`config.mk`:
```
export PLATFORM = asap7
export DESIGN_NAME = pal_cfg_serializer_flat
export DESIGN_NICKNAME = d
export VERILOG_FILES = /design/src/rtl/pal_cfg_serializer_if.sv /design/src/rtl/pal_cfg_serializer.sv /design/src/flat_wrapper.sv
export SDC_FILE = /design/constraint.sdc
export NUM_CORES = 1
export LEC_CHECK = 0
export BUFFER_PORTS_ARGS = -buffer_cell BUFx4_ASAP7_75t_R
export CORE_AREA = 3 3 10.7 10.2
export CORNER = TC
export CTS_BUF_LIST = BUFx16f_ASAP7_75t_R
export DETAILED_ROUTE_END_ITERATION = 6
export DIE_AREA = 0 0 13.7 13.2
export PLACE_DENSITY = 0.63
export SYNTH_ARGS = -nofsm -noshare
export SYNTH_HDL_FRONTEND = slang
export SYNTH_SLANG_ARGS = --single-unit
```
`constraint.sdc`:
```
# times in ps, capacitances in fF
create_clock -name CLK -period 286 [get_ports CLK]
set_input_delay 57.2 -clock CLK [delete_from_list [all_inputs] [get_ports CLK]]
set_output_delay 57.2 -clock CLK [all_outputs]
set_load 2 [all_outputs]
```
`src/rtl/pal_cfg_serializer_if.sv`:
```
// -----------------------------------------------------------------------------
// pal_cfg_serializer_if
//
// Signal bundle between a configuration loader and the PAL configuration
// serializer. It carries the byte-stream handshake on the loader side and the
// serial pin-level outputs towards the PAL.
//
// Signals:
//   START       loader -> serializer  begin a load (honoured only when idle)
//   BYTE_DATA   loader -> serializer  configuration byte, bit 0 shifted first
//   BYTE_VALID  loader -> serializer  BYTE_DATA is valid
//   BYTE_READY  serializer -> loader  serializer accepts a byte this cycle
//   CFG_DATA    serializer -> PAL     serial configuration bit (PAL CFG pin)
//   CFG_SCLK    serializer -> PAL     generated shift clock (PAL CLK pin)
//   CFG_EN      serializer -> PAL     apply-enable (PAL EN pin)
//   BUSY        serializer -> loader  a load is in progress
//   DONE        serializer -> loader  one-cycle pulse when a load completes
//
// Modports:
//   master  the loader side (drives START / BYTE_DATA / BYTE_VALID)
//   slave   the serializer side
// -----------------------------------------------------------------------------
interface pal_cfg_serializer_if;
    logic       START;
    logic [7:0] BYTE_DATA;
    logic       BYTE_VALID;
    logic       BYTE_READY;
    logic       CFG_DATA;
    logic       CFG_SCLK;
    logic       CFG_EN;
    logic       BUSY;
    logic       DONE;

    modport master (
        output START,
        output BYTE_DATA,
        output BYTE_VALID,
        input  BYTE_READY,
        input  CFG_DATA,
        input  CFG_SCLK,
        input  CFG_EN,
        input  BUSY,
        input  DONE
    );

    modport slave (
        input  START,
        input  BYTE_DATA,
        input  BYTE_VALID,
        output BYTE_READY,
        output CFG_DATA,
        output CFG_SCLK,
        output CFG_EN,
        output BUSY,
        output DONE
    );
endinterface

```
`src/rtl/pal_cfg_serializer.sv`:
```
// -----------------------------------------------------------------------------
// pal_cfg_serializer
//
// Transmit end of the PAL configuration chain. Bytes of the configuration
// bitstream arrive over a valid/ready handshake and are shifted out LSB first
// on CFG_DATA, with a locally generated shift clock on CFG_SCLK. Once all
// CFG_LEN bits have been clocked into the PAL, CFG_EN is raised so the fabric
// switches to the new configuration.
//
// Parameters:
//   CFG_LEN  total number of configuration bits per load (280 for N=8,
//            P=14, M=4: 2*N*P AND-plane + P*M OR-plane)
//   CLK_DIV  CFG_SCLK half-period in CLK cycles (>= 1)
//
// Ports:
//   CLK    system clock, all logic on the rising edge
//   RES_N  asynchronous active-low reset; aborts any load in progress
//   bus    pal_cfg_serializer_if.slave (handshake inputs, PAL pin outputs)
//
// Bit timing: each bit takes CLK_DIV cycles with CFG_SCLK low followed by
// CLK_DIV cycles with CFG_SCLK high; the PAL samples on the rising edge.
// CFG_DATA only ever changes on the edge where CFG_SCLK goes (or stays) low,
// which gives CLK_DIV cycles of setup and of hold around every rising edge.
// A fetch of a new byte adds one cycle with CFG_SCLK held low.
//
// In the last byte, bits at positions >= CFG_LEN mod 8 (when nonzero) are
// never shifted: the load ends as soon as CFG_LEN bits have gone out.
//
// All pin-level outputs except BYTE_READY come straight from flops because
// they leave the chip; BYTE_READY is a decode of the state register.
// -----------------------------------------------------------------------------
module pal_cfg_serializer #(
    parameter int CFG_LEN = 280,
    parameter int CLK_DIV = 2
) (
    input  logic                 CLK,
    input  logic                 RES_N,
    pal_cfg_serializer_if.slave  bus
);

    localparam int CNT_W = $clog2(CFG_LEN + 1);
    localparam int DIV_W = $clog2(CLK_DIV + 1);

    localparam logic [CNT_W-1:0] LAST_BIT = CNT_W'(CFG_LEN - 1);
    localparam logic [DIV_W-1:0] DIV_LAST = DIV_W'(CLK_DIV - 1);

    localparam logic [2:0] ST_IDLE   = 3'd0;
    localparam logic [2:0] ST_FETCH  = 3'd1;
    localparam logic [2:0] ST_SLO    = 3'd2;
    localparam logic [2:0] ST_SHI    = 3'd3;
    localparam logic [2:0] ST_FINISH = 3'd4;

    // -------------------------------------------------------------------------
    // State and datapath registers
    // -------------------------------------------------------------------------
    logic [2:0]       state;
    logic [2:0]       state_nxt;
    logic [CNT_W-1:0] bit_cnt;   // bits fully clocked into the PAL this load
    logic [2:0]       bit_idx;   // position of the current bit inside its byte
    logic [DIV_W-1:0] div_cnt;   // cycles spent in the current SCLK phase
    logic [7:0]       shreg;     // bit 0 is the bit currently on CFG_DATA

    logic cfg_sclk_q;
    logic cfg_en_q;
    logic busy_q;
    logic done_q;

    // -------------------------------------------------------------------------
    // Decodes
    // -------------------------------------------------------------------------
    logic start_acc;   // START honoured (only possible in IDLE)
    logic take_byte;   // handshake completes this cycle
    logic phase_end;   // last cycle of an SLO or SHI phase
    logic lo_done;     // low half of a bit ends, SCLK rises next
    logic hi_done;     // high half of a bit ends, the bit is delivered
    logic last_bit;    // the bit being delivered is bit CFG_LEN-1
    logic byte_end;    // the bit being delivered is bit 7 of its byte

    assign start_acc = (state == ST_IDLE)  && bus.START;
    assign take_byte = (state == ST_FETCH) && bus.BYTE_VALID;
    assign phase_end = (div_cnt == DIV_LAST);
    assign lo_done   = (state == ST_SLO) && phase_end;
    assign hi_done   = (state == ST_SHI) && phase_end;
    assign last_bit  = (bit_cnt == LAST_BIT);
    assign byte_end  = (bit_idx == 3'd7);

    // -------------------------------------------------------------------------
    // Next-state logic
    // -------------------------------------------------------------------------
    always_comb begin
        state_nxt = state;
        case (state)
            ST_IDLE: begin
                if (bus.START) begin
                    state_nxt = ST_FETCH;
                end
            end
            ST_FETCH: begin
                if (bus.BYTE_VALID) begin
                    state_nxt = ST_SLO;
                end
            end
            ST_SLO: begin
                if (phase_end) begin
                    state_nxt = ST_SHI;
                end
            end
            ST_SHI: begin
                if (phase_end) begin
                    if (last_bit) begin
                        state_nxt = ST_FINISH;
                    end else if (byte_end) begin
                        state_nxt = ST_FETCH;
                    end else begin
                        state_nxt = ST_SLO;
                    end
                end
            end
            ST_FINISH: begin
                state_nxt = ST_IDLE;
            end
            default: begin
                state_nxt = ST_IDLE;
            end
        endcase
    end

    always_ff @(posedge CLK or negedge RES_N) begin
        if (!RES_N) begin
            state <= ST_IDLE;
        end else begin
            state <= state_nxt;
        end
    end

    // -------------------------------------------------------------------------
    // Phase divider: counts cycles within SLO / SHI, restarts on every phase
    // boundary and rests at zero everywhere else.
    // -------------------------------------------------------------------------
    always_ff @(posedge CLK or negedge RES_N) begin
        if (!RES_N) begin
            div_cnt <= '0;
        end else if (((state == ST_SLO) || (state == ST_SHI)) && !phase_end) begin
            div_cnt <= div_cnt + 1'b1;
        end else begin
            div_cnt <= '0;
        end
    end

    // -------------------------------------------------------------------------
    // Bit accounting. bit_idx is 3 bits wide so it wraps to 0 on its own when
    // a byte is exhausted, ready for the next fetched byte.
    // -------------------------------------------------------------------------
    always_ff @(posedge CLK or negedge RES_N) begin
        if (!RES_N) begin
            bit_cnt <= '0;
            bit_idx <= '0;
        end else if (start_acc) begin
            bit_cnt <= '0;
            bit_idx <= '0;
        end else if (hi_done) begin
            bit_cnt <= bit_cnt + 1'b1;
            bit_idx <= bit_idx + 1'b1;
        end
    end

    // -------------------------------------------------------------------------
    // Shift register. Its bit 0 drives CFG_DATA directly, so the data pin is
    // flop-driven and only moves when a byte is loaded (SCLK low in FETCH) or
    // on the same edge that drops SCLK at the end of a bit. When a byte is
    // exhausted the register is left alone, keeping CFG_DATA steady through
    // the fetch.
    // -------------------------------------------------------------------------
    always_ff @(posedge CLK or negedge RES_N) begin
        if (!RES_N) begin
            shreg <= '0;
        end else if (take_byte) begin
            shreg <= bus.BYTE_DATA;
        end else if (hi_done && !last_bit && !byte_end) begin
            shreg <= {1'b0, shreg[7:1]};
        end
    end

    // -------------------------------------------------------------------------
    // Pin-level control outputs
    // -------------------------------------------------------------------------
    always_ff @(posedge CLK or negedge RES_N) begin
        if (!RES_N) begin
            cfg_sclk_q <= 1'b0;
        end else if (lo_done) begin
            cfg_sclk_q <= 1'b1;
        end else if (hi_done) begin
            cfg_sclk_q <= 1'b0;
        end
    end

    // CFG_EN holds the last completed configuration active while idle and
    // drops only when a new load is accepted.
    always_ff @(posedge CLK or negedge RES_N) begin
        if (!RES_N) begin
            cfg_en_q <= 1'b0;
        end else if (start_acc) begin
            cfg_en_q <= 1'b0;
        end else if (state == ST_FINISH) begin
            cfg_en_q <= 1'b1;
        end
    end

    always_ff @(posedge CLK or negedge RES_N) begin
        if (!RES_N) begin
            busy_q <= 1'b0;
        end else if (start_acc) begin
            busy_q <= 1'b1;
        end else if (state == ST_FINISH) begin
            busy_q <= 1'b0;
        end
    end

    // DONE is registered on the edge that enters FINISH, so it is high for
    // exactly the FINISH cycle.
    always_ff @(posedge CLK or negedge RES_N) begin
        if (!RES_N) begin
            done_q <= 1'b0;
        end else begin
            done_q <= hi_done && last_bit;
        end
    end

    assign bus.BYTE_READY = (state == ST_FETCH);
    assign bus.CFG_DATA   = shreg[0];
    assign bus.CFG_SCLK   = cfg_sclk_q;
    assign bus.CFG_EN     = cfg_en_q;
    assign bus.BUSY       = busy_q;
    assign bus.DONE       = done_q;

endmodule

```
`src/flat_wrapper.sv`:
```
// flat-port wrapper written by rule: the top's interface ports become plain ports
module pal_cfg_serializer_flat 
#(
    parameter int CFG_LEN = 280,
    parameter int CLK_DIV = 2
)
  (CLK, RES_N, bus_START, bus_BYTE_DATA, bus_BYTE_VALID, bus_BYTE_READY, bus_CFG_DATA, bus_CFG_SCLK, bus_CFG_EN, bus_BUSY, bus_DONE);
  pal_cfg_serializer_if bus_i ();
  input  logic CLK;
  input  logic RES_N;
  input wire logic [$bits(bus_i.START)-1:0] bus_START;
  input wire logic [$bits(bus_i.BYTE_DATA)-1:0] bus_BYTE_DATA;
  input wire logic [$bits(bus_i.BYTE_VALID)-1:0] bus_BYTE_VALID;
  output wire logic [$bits(bus_i.BYTE_READY)-1:0] bus_BYTE_READY;
  output wire logic [$bits(bus_i.CFG_DATA)-1:0] bus_CFG_DATA;
  output wire logic [$bits(bus_i.CFG_SCLK)-1:0] bus_CFG_SCLK;
  output wire logic [$bits(bus_i.CFG_EN)-1:0] bus_CFG_EN;
  output wire logic [$bits(bus_i.BUSY)-1:0] bus_BUSY;
  output wire logic [$bits(bus_i.DONE)-1:0] bus_DONE;
  assign bus_i.START = bus_START;
  assign bus_i.BYTE_DATA = bus_BYTE_DATA;
  assign bus_i.BYTE_VALID = bus_BYTE_VALID;
  assign bus_BYTE_READY = bus_i.BYTE_READY;
  assign bus_CFG_DATA = bus_i.CFG_DATA;
  assign bus_CFG_SCLK = bus_i.CFG_SCLK;
  assign bus_CFG_EN = bus_i.CFG_EN;
  assign bus_BUSY = bus_i.BUSY;
  assign bus_DONE = bus_i.DONE;
  pal_cfg_serializer #(.CFG_LEN(CFG_LEN), .CLK_DIV(CLK_DIV)) u_core (.CLK(CLK), .RES_N(RES_N), .bus(bus_i));
endmodule
```
==> results of run 1 <==
==> power groups by stage <==
stage	registers [mW]	logic (mW)	clock network, mW
finish	0.173	0.240	0.179
global route	0.175	0.254	0.185
CTS	0.174	0.241	0.181
detailed placement	0.175	0.240	0
global placement	0.175	0.238	0
floorplan	0.179	0.191	0
==> logic make-up (layout without fill, tap and decap cells) <==
logic type / Yosys count / count (layout) / synth area share (%)
AO/OA/AOI/OAI: 32 / 32 / 15.0
other: 1 / 29 / 0.196
XOR/XNOR: 5 / 5 / 3.59
buffers and inverters: 27 / 58 / 6.73
flip-flops: 29 / 29 / 49.2
AND/OR/NAND/NOR: 62 / 62 / 25.2
==> flip-flops by register name, indices dropped and copies added, names as in the netlist <==
| name | count |
|---|---|
| u_core.bit_cnt | 9 |
| u_core.bit_idx | 3 |
| u_core.bus.BUSY | 1 |
| u_core.bus.CFG_EN | 1 |
| u_core.bus.CFG_SCLK | 1 |
| u_core.bus.DONE | 1 |
| u_core.div_cnt | 2 |
| u_core.shreg | 8 |
| u_core.state | 3 |
==> metal layers <==
layer	vias up	track usage, %	part of all wire, %
M1	610	-	-
M2	870	6.47	42
M3	64	5.06	46
M4	18	1.22	5.7
M5	0	1.57	5.9
M6	0	0	0
M7	-	0	0
==> cells in the final DEF, fill, tap and decap left out <==
cell,count
AND2x2,9
AND2x4,1
AND3x1,12
AND4x1,1
AND5x1,1
AO21x1,11
AO32x1,3
AOI21x1,1
BUFx16f,5
BUFx3,11
BUFx4,17
BUFx6f,1
DFFASRHQNx1,29
INVx1,21
INVx2,3
NAND2x1,7
NOR2x1,10
OA211x2,2
OA21x2,8
OA22x2,1
OAI21x1,5
OAI22x1,1
OR2x2,3
OR3x1,13
OR4x1,3
OR5x1,2
TIEHIx1,29
XNOR2x2,2
XOR2x2,3
==> worst max path at each step <==
stage / to / depth (start not counted) / slack (ps) / startpoint
final: u_core.bit_cnt[6]$_DFFE_PN0P_ / 6 / 12 / u_core.state[2]$_DFFE_PN0P_
after global routing: u_core.bit_cnt[6]$_DFFE_PN0P_ / 5 / 4 / u_core.bit_cnt[0]$_DFFE_PN0P_
after CTS: u_core.bit_cnt[6]$_DFFE_PN0P_ / 5 / 12 / u_core.bit_cnt[2]$_DFFE_PN0P_
after detailed placement: u_core.bit_cnt[6]$_DFFE_PN0P_ / 5 / 16 / u_core.bit_cnt[2]$_DFFE_PN0P_
after global placement: u_core.bit_cnt[6]$_DFFE_PN0P_ / 5 / 17 / u_core.bit_cnt[2]$_DFFE_PN0P_
after floorplan: u_core.bit_cnt[6]$_DFFE_PN0P_ / 6 / -5 / u_core.state[0]$_DFFE_PN0P_
==> cell type report <==
cell class | count | area share [%]
Sequential cell | 29 | 37.9
Inverter | 21 | 3.16
Tap cell | 50 | 5.02
Multi-Input combinational cell | 99 | 33.7
Tie cell | 29 | 4.37
Timing Repair Buffer | 29 | 9.79
Clock buffer | 5 | 5.52
Clock inverter | 3 | 0.602
==> critical path: cells and delay by family (launching register included) <==
family	cells	cell delay (ps)
buf+inv	2	35
flops	1	57
simple gates	3	123
xor+xnor	1	36
==> cell usage after synthesis (2+ instances only) <==
library cell / count
AND2x2: 9
AND3x1: 12
AO21x1: 11
AO32x1: 3
BUFx2: 4
BUFx6f: 2
DFFASRHQNx1: 29
INVx1: 21
NAND2x1: 7
NOR2x1: 10
OA211x2: 2
OA21x2: 8
OAI21x1: 5
OR2x2: 3
OR3x1: 13
OR4x1: 3
OR5x1: 2
XNOR2x2: 2
XOR2x2: 3
==> reports/metrics.cfg, run 1 <==
[status]
status=complete, no violations

[setup_path]
r2r_cells=6
path_class=reg2reg
reg2reg_to=u_core.bit_cnt[6]$_DFFE_PN0P_
rrSetupSlack_ps=12
cp-end-kind=flop
slowest_stage=OR5x1
cp_cell_sequence=BUFx6f, INVx1, OR5x1, OR4x1, XOR2x2, AND2x4
r2r-start=u_core.state[2]$_DFFE_PN0P_
required_ps=307
start_kind=flop
worstPathMaxFanout=10
critical_path.max_stage_delay_ps=61
cp.arrival_ps=295

[drt]
vias=1562
wl_m3_um=195
dr.first_iter.drc_count=33
firstDrtPassIters=4
m4_length_um=24
routed_wl_um=421
wl_per_cell_um=1.59
via_per_inst=5.89
wl_m2_um=176
drtAntennaViolNets=0
drc=0

[timing]
setup_ws_ps=12.0
hold_slack_ps=28.0
fin_setup_tns_ps=0
maxSlewHeadroom_pct=71.4
finalClockSkew_ps=3.30
fin_crit_sh_pct=95.8
fmax_mhz=3650
hold_violations=0
min_period_ps=274
setup_viol=0
worstMarginPinSlew_ps=91.6
rsz0062_at_grt=no
slew_viol_final=0

[power]
power.density_mw_per_mm2=20400
ir_drop_uv=4250
switching_share_pct=32.1
internal_power_uw=402
power_uw=592
power_frac_comb_pct=40.6
seqPwrFrac_pct=29.2
p_clk_share_pct=30.2
power_leakage_nw=22.0
netSwitchingPower_uw=190

[final_layout]
regArea_um2=11.0
drive_above_1_share_pct=30.7
stdcell_count=265
stdcell_area_um2=29.0
syn2layout_area_growth_pct=30.1
final_core_util_pct=56.1
diodes=0
fillCellCount=285
multiInputGateArea_um2=9.78
nets=226

[grt]
grt_pass1_vias=1464
grt_pass1_wl_um=689
grt_max_degree=30
grt_overflow=0
grt_util_all_layers_pct=2.92

[placement]
place.gp.congestion=0.550
numPortBuffers=17
placed_area_um2=27.3
dp_slack_ps=15.7
hpwl_um=321
place_inst=257

[clock_tree]
cts_root_buf=BUFx16f
postCtsSetupBuffers=0
cts_hold_buf=0
ctsHtreeMaxLevel=2
path_clk_slew_ps=10
clkSinkCount=29
cts.path.max_buffers=2
cts_resized=0
tritoncts=done
clk_latency_ps=41
cts_buffers=5

[logic_synthesis]
ys.flop_type=DFFASRHQNx1
yosysTopAreaCell=DFFASRHQNx1
postSynthCellCount=156
syn_area_um2=22.3
ys_top_cells_by_area=DFFASRHQNx1 49%, OR3x1 5.1%, AND3x1 4.7%, AO21x1 4.3%, INVx1 4.1%
ys_ff_latch=29
synth_top_area_share_pct=49.2
synthArstFlopShare_pct=100
ys_types=26
syn_avg_cell_area_um2=0.143
ys_seq_area_share_pct=49.2
ys_warn_count=1

[die]
rows=25
die_w_um=13.7
dieArea_um2=181
core_area_um2=51.8
initial_core_util_pct=43.1
die_h_um=13.2
io_pins=18

[worst_hold_path]
hold_path_class=in2async

[job]
drv_cap=0

Power figures use the tool's default switching activity.
==> inputs of run 2 (changes only) <==
--- a/config.mk
+++ b/config.mk
@@ -6,12 +6,12 @@
 export NUM_CORES = 1
 export LEC_CHECK = 0
 export BUFFER_PORTS_ARGS = -buffer_cell BUFx4_ASAP7_75t_R
-export CORE_AREA = 3 3 10.7 10.2
+export CORE_AREA = 1 1 8.7 8.2
 export CORNER = TC
 export CTS_BUF_LIST = BUFx16f_ASAP7_75t_R
 export DETAILED_ROUTE_END_ITERATION = 6
-export DIE_AREA = 0 0 13.7 13.2
-export PLACE_DENSITY = 0.63
+export DIE_AREA = 0 0 9.7 9.2
+export PLACE_DENSITY = 0.61
 export SYNTH_ARGS = -nofsm -noshare
 export SYNTH_HDL_FRONTEND = slang
 export SYNTH_SLANG_ARGS = --single-unit
==> constraint.sdc (replaced) <==
# times in ps, capacitances in fF
create_clock -name CLK -period 255 [get_ports CLK]
set_input_delay 51 -clock CLK [delete_from_list [all_inputs] [get_ports CLK]]
set_output_delay 51 -clock CLK [all_outputs]
set_load 2 [all_outputs]
==> run 2 against run 1 <==
  * The run now ends with setup timing unresolved
  * Critical path type unchanged
  * Register-to-register slack got worse by 17 ps
  * Via count increased by 7.6%
  * Critical path depth unchanged
  * Worst hold slack got worse by 3.4 ps
  * Global-route usage increased by 3.1 points
  * Final cell count increased by 8.3%
  * Largest cell class unchanged
  * Utilization increased by 2.1 points
  * Worst setup slack got worse by 17 ps
  * Combinational power increased by 34%
  * Highest routed layer unchanged
  * Die area decreased by 51%
  * Clock skew decreased by 0.56 ps
==> reports/metrics.cfg, run 2 (synthesized netlist as in run 1, its figures left out) <==
[status]
violations=setup timing
status=finished, violations left

[job]
drv_cap=0  ; unchanged

[timing]
fmax_mhz=3840  ; +5.3%
rsz0062_at_grt=yes
fin_crit_sh_pct=102  ; +6.2 points
setup_viol=4  ; +4
slew_viol_final=0  ; unchanged
min_period_ps=260  ; -13.8 ps
worstMarginPinSlew_ps=89.4  ; -2.17 ps
maxSlewHeadroom_pct=72.1  ; +0.68 points
setup_ws_ps=-5.19  ; -17.2 ps
finalClockSkew_ps=2.74  ; -0.556 ps
hold_violations=0  ; unchanged

[clock_tree]
cts_root_buf=BUFx16f
clkSinkCount=29  ; unchanged
ctsHtreeMaxLevel=2  ; unchanged
path_clk_slew_ps=9  ; about the same
cts_hold_buf=0  ; unchanged
cts_buffers=5  ; unchanged
tritoncts=done
clk_latency_ps=39  ; about the same
cts.path.max_buffers=2  ; unchanged

[die]
die_w_um=9.70  ; -29%
initial_core_util_pct=41.5  ; -1.7 points
io_pins=18  ; unchanged
core_area_um2=53.8  ; +4.0%
rows=26  ; +4.0%
die_h_um=9.20  ; -30%
dieArea_um2=89.2  ; -51%

[setup_path]
required_ps=275  ; -32 ps
path_common_cell=OR3x1
slowest_stage=DFFASRHQNx1
start_kind=flop
cp-endpoint=u_core.bit_cnt[5]$_DFFE_PN0P_
cp_cell_sequence=OR3x1, OR5x1, BUFx3, OR3x1, NAND2x1, AND3x1
critical_path.max_stage_delay_ps=59  ; -2 ps
critical_path.startpoint=u_core.bit_cnt[1]$_DFFE_PN0P_
r2r-start=u_core.bit_cnt[1]$_DFFE_PN0P_
cp-end-kind=flop
cp.arrival_ps=280  ; -15 ps
rrSetupSlack_ps=-5  ; -17 ps
worstPathMaxFanout=3  ; -7
reg2reg_to=u_core.bit_cnt[5]$_DFFE_PN0P_
r2r_cells=6  ; unchanged
path_class=reg2reg

[placement]
numPortBuffers=17  ; unchanged
dp_slack_ps=-17.4  ; -33.1 ps
place.gp.congestion=0.536  ; -2.5%
hpwl_um=303  ; -5.5%
placed_area_um2=28.7  ; +5.2%

[drt]
routed_wl_um=417  ; -0.95%
dr.first_iter.drc_count=40  ; +21%
drc=0  ; unchanged
vias=1680  ; +7.6%
drtAntennaViolNets=0  ; unchanged
wl_per_cell_um=1.45  ; -8.5%
via_per_inst=5.85  ; -0.69%
firstDrtPassIters=3  ; -1

[final_layout]
diodes=0  ; unchanged
layout_commonest_cell=BUFx3
fillCellCount=277  ; -2.8%
reg_top3=u_core.bit_cnt x9, u_core.shreg x8
regMostFlops=u_core.bit_cnt
syn2layout_area_growth_pct=40.5
stdcell_area_um2=31.4  ; +8.0%
final_cell_mix=30 x BUFx3, 29 x DFFASRHQNx1, 29 x TIEHIx1, 20 x INVx1, 16 x BUFx4
largest_register_ffs=9  ; unchanged
drive_above_1_share_pct=38.3  ; +7.6 points
nets=248  ; +9.7%

[grt]
grt_util_all_layers_pct=6.02  ; +3.1 points
grt_max_degree=30  ; unchanged
grt_pass1_vias=1555  ; +6.2%
grt_pass1_wl_um=704  ; +2.2%
grt_overflow=0  ; unchanged

[power]
power.density_mw_per_mm2=22500  ; +10%
internal_power_uw=487  ; +21%
power_leakage_nw=26.5  ; +21%
p_clk_share_pct=27.2  ; -3.0 points
ir_drop_uv=5840  ; +37%
switching_share_pct=31.2  ; -0.92 points
power_frac_comb_pct=45.5  ; +4.9 points
seqPwrFrac_pct=27.3  ; -1.9 points
netSwitchingPower_uw=220  ; +16%

[worst_hold_path]
hold_path_class=in2async

==> run 2: changes by cell type in the layout (fill, tap and decap cells not counted), sizes merged <==
cell	change
BUF	+22
INV	-2
==> run 2: how the worst min path moves through the flow <==
stage | startpoint | end | slack [ps]
6_report | RES_N | u_core.bit_cnt[3]$_DFFE_PN0P_ | 25
4_1_cts | RES_N | u_core.bit_cnt[3]$_DFFE_PN0P_ | 26
3_5_place_dp | u_core.shreg[0]$_DFFE_PN0P_ | u_core.shreg[0]$_DFFE_PN0P_ | 59
3_3_place_gp | u_core.bus.CFG_EN$_DFFE_PN0P_ | u_core.bus.CFG_EN$_DFFE_PN0P_ | 58
2_1_floorplan | RES_N | u_core.bit_cnt[0]$_DFFE_PN0P_ | 30
5_1_grt | RES_N | u_core.bit_cnt[3]$_DFFE_PN0P_ | 26
==> run 2: repair_timing <==
| item | in CTS | in global routing |
|---|---|---|
| setup buffers | 4 | 3 |
| pin swaps | 3 | 9 |
| resized for setup | 4 | 8 |
| endpoints found under the setup margin | 10 | 11 |
==> run 2: area by class of cell <==
cell class              instances  area [um2]  area share [%]
repair buffers                 51        4.96            15.8
tie cells                      29        1.27            4.04
flip-flops and latches         29        11.0            35.1
clock buffers                   5        1.60            5.11
multi-input cells              99        10.0            32.0
clock inverters                 1      0.0583           0.186
well taps                      52        1.52            4.83
inverters                      21       0.933            2.98
==> run 2: through the flow <==
stage / total power, mW / hold slack, ps / setup TNS (ps) / cells / utilization (%)
global route: 0.728 / 25.5 / -45.1 / 287 / 58.3
global placement: 0.490 / 57.8 / -17.3 / 274 / 53.3
floorplan: 0.418 / 29.8 / -101 / 184 / -
CTS: 0.692 / 25.8 / -36.6 / 284 / 57.3
detailed placement: 0.492 / 58.8 / -28.2 / 274 / 53.3
finish: 0.707 / 24.6 / -13.0 / 287 / 58.3
==> run 2: power by group through the flow <==
stage               sequential (mW)  clock (mW)  combinational [mW]
floorplan                     0.201           0               0.217
global placement              0.194           0               0.296
detailed placement            0.195           0               0.297
CTS                           0.193       0.194               0.305
global route                  0.196       0.198               0.334
finish                        0.193       0.192               0.322
==> run 2: worst max-delay path, delay by kind of cell, from the launching register on <==
kind                   cells  cell delay (ps)
flip-flops                 1               59
buffers and inverters      1               27
AND/OR/NAND/NOR            5              155
==> run 2: routing by layer <==
layer	track usage, %	share of wire (%)	wire length [um]
M7	0	0	0
M6	0	0	0
M3	11.9	50	210
M4	1.78	7.0	29
M2	13.3	39	163
M5	2.44	3.1	13
==> inputs of run 3 (changes only) <==
--- a/config.mk
+++ b/config.mk
@@ -11,7 +11,7 @@
 export CTS_BUF_LIST = BUFx16f_ASAP7_75t_R
 export DETAILED_ROUTE_END_ITERATION = 6
 export DIE_AREA = 0 0 9.7 9.2
-export PLACE_DENSITY = 0.61
+export PLACE_DENSITY = 0.59
 export SYNTH_ARGS = -nofsm -noshare
 export SYNTH_HDL_FRONTEND = slang
 export SYNTH_SLANG_ARGS = --single-unit
==> run 3 against run 2 <==
  * The run still ends with setup timing unresolved
  * Die area unchanged
  * Routed wire length down 0.24%
  * Register-to-register slack worse by 8 ps
  * Global-route usage about the same
  * Critical path depth down 1
  * Sequential share of layout area down 0.32 points
  * Critical endpoint is now u_core.bit_cnt[6]$_DFFE_PN0P_
==> reports/metrics.cfg, run 3 (synthesized netlist as in run 1, its figures left out) <==
[die]
io_pins=18  ; unchanged
dieArea_um2=89.2  ; unchanged
initial_core_util_pct=41.5  ; unchanged
die_h_um=9.20  ; unchanged
rows=26  ; unchanged
core_area_um2=53.8  ; unchanged
die_w_um=9.70  ; unchanged

[setup_path]
reg2reg_to=u_core.bit_cnt[6]$_DFFE_PN0P_
cp-end-kind=flop
r2r-start=u_core.bit_cnt[2]$_DFFE_PN0P_
required_ps=276  ; about the same
cp.arrival_ps=288  ; +8 ps
r2r_cells=5  ; -1
rrSetupSlack_ps=-13  ; -8 ps
start_kind=flop
path_class=reg2reg
worstPathMaxFanout=4  ; +1

[status]
violations=setup timing
status=finished, violations left

[timing]
rsz0062_at_grt=yes
setup_viol=4  ; unchanged
slew_viol_final=0  ; unchanged
worstMarginPinSlew_ps=69.7  ; -19.7 ps
fin_setup_tns_ps=-36.1  ; -23.1 ps
setup_ws_ps=-12.8  ; -7.60 ps
min_period_ps=268  ; +7.60 ps
fmax_mhz=3730  ; -2.8%
fin_crit_sh_pct=105  ; +3.0 points
hold_violations=0  ; unchanged
finalClockSkew_ps=2.32  ; -0.420 ps
maxSlewHeadroom_pct=78.2  ; +6.2 points

[drt]
drc=0  ; unchanged
vias=1648  ; -1.9%
dr.first_iter.drc_count=48  ; +20%
wl_m2_um=161  ; -1.2%
routed_wl_um=416  ; -0.24%
via_per_inst=5.66  ; -3.3%
firstDrtPassIters=3  ; unchanged
routed.top_layer=M5
m4_length_um=24  ; -17%
wl_per_cell_um=1.43  ; -1.6%
drtAntennaViolNets=0  ; unchanged
wl_m3_um=216  ; +2.9%

[power]
switching_share_pct=31.2  ; about the same
power_frac_comb_pct=45.4  ; about the same
seqPwrFrac_pct=27.3  ; about the same
internal_power_uw=488  ; +0.33%
netSwitchingPower_uw=221  ; +0.28%
power.density_mw_per_mm2=22400  ; -0.61%
ir_drop_uv=6360  ; +9.0%
power_leakage_nw=27.0  ; +1.9%
p_clk_share_pct=27.3  ; about the same

[grt]
grt_util_all_layers_pct=6.06  ; +0.038 points
grt_pass1_vias=1648  ; +6.0%
grt_pass1_wl_um=713  ; +1.3%
grt_max_degree=30  ; unchanged
grt_overflow=0  ; unchanged

[placement]
numPortBuffers=17  ; unchanged
hpwl_um=316  ; +4.3%
place.gp.congestion=0.544  ; +1.5%
placed_area_um2=29.1  ; +1.4%

[clock_tree]
clk_latency_ps=39  ; about the same
path_clk_slew_ps=9  ; about the same
cts_root_buf=BUFx16f
ctsHtreeMaxLevel=2  ; unchanged
clkSinkCount=29  ; unchanged
tritoncts=done
cts.path.max_buffers=2  ; unchanged
cts_hold_buf=0  ; unchanged
cts_buffers=5  ; unchanged

[final_layout]
largest_register_ffs=9  ; unchanged
stdcell_area_um2=31.7  ; +0.93%
diodes=0  ; unchanged
reg_top3=u_core.bit_cnt x9, u_core.shreg x8
final_cell_mix=33 x BUFx3, 29 x DFFASRHQNx1, 29 x TIEHIx1, 21 x INVx1, 16 x BUFx4
syn2layout_area_growth_pct=41.8
nets=251  ; +1.2%
regMostFlops=u_core.bit_cnt
drive_above_1_share_pct=38.9  ; +0.61 points
layout_commonest_cell=BUFx3

[worst_hold_path]
hold_path_class=in2async

[job]
drv_cap=0  ; unchanged

run 3: changes by cell type in the layout (fill, tap and decap cells not counted), sizes merged:
cell  before  now
BUF       56   59
INV       22   23
run 3: worst max-delay path by stage:
stage	startpoint	to	slack (ps)	depth (start not counted)
5_1_grt	u_core.state[0]$_DFFE_PN0P_	u_core.bit_cnt[6]$_DFFE_PN0P_	-17	5
3_5_place_dp	u_core.bit_cnt[1]$_DFFE_PN0P_	u_core.bit_cnt[6]$_DFFE_PN0P_	-10	5
2_1_floorplan	u_core.state[0]$_DFFE_PN0P_	u_core.bit_cnt[6]$_DFFE_PN0P_	-36	6
4_1_cts	u_core.bit_cnt[1]$_DFFE_PN0P_	u_core.bit_cnt[6]$_DFFE_PN0P_	-12	5
6_report	u_core.bit_cnt[2]$_DFFE_PN0P_	u_core.bit_cnt[6]$_DFFE_PN0P_	-13	5
3_3_place_gp	u_core.bit_cnt[2]$_DFFE_PN0P_	u_core.bit_cnt[6]$_DFFE_PN0P_	-8	5
run 3: power by group through the flow:
stage          combinational (mW)  clock, mW  sequential, mW
6_report                    0.322      0.194           0.194
3_3_place_gp                0.296          0           0.195
2_1_floorplan               0.217          0           0.201
3_5_place_dp                0.301          0           0.196
5_1_grt                     0.335      0.201           0.197
4_1_cts                     0.310      0.196           0.194
run 3: timing repair:
action	in CTS	in global routing
endpoints found under the setup margin	11	10
setup buffers	3	4
pin swaps	2	5
resized for setup	3	4
run 3: stage by stage:
step / hold WS (ps) / worst slack (ps) / instances / power, mW / utilization, %
4_1_cts: 26.2 / -11.9 / 288 / 0.700 / 57.9
6_report: 25.0 / -12.8 / 291 / 0.709 / 58.8
5_1_grt: 25.6 / -17.0 / 291 / 0.732 / 58.8
2_1_floorplan: 29.8 / -36.0 / 184 / 0.418 / -
3_5_place_dp: 57.5 / -9.90 / 278 / 0.497 / 54.1
3_3_place_gp: 57.5 / -7.75 / 278 / 0.491 / 54.1
run 3: area by class of cell:
cell class / count / area (um2)
clock buffer: 5 / 1.60
tie: 29 / 1.27
tap: 52 / 1.52
clock inverter: 2 / 0.102
fill: 293 / 22.2
multi-input combinational: 99 / 10.0
sequential: 29 / 11.0
inverter: 21 / 0.933
timing repair buffer: 54 / 5.22
run 3: layer usage:
metal	global-route usage, %	vias up
M1	-	659
M2	12.7	911
M3	12.5	63
M4	2.40	15
M5	1.92	0
M6	0	0
M7	0	-
run 3: critical path: stages (launching register included):
cell	delay [ps]
DFFASRHQNx1	59
OR3x1	35
OR5x1	56
OR4x1	44
XOR2x2	36
AND2x4	18
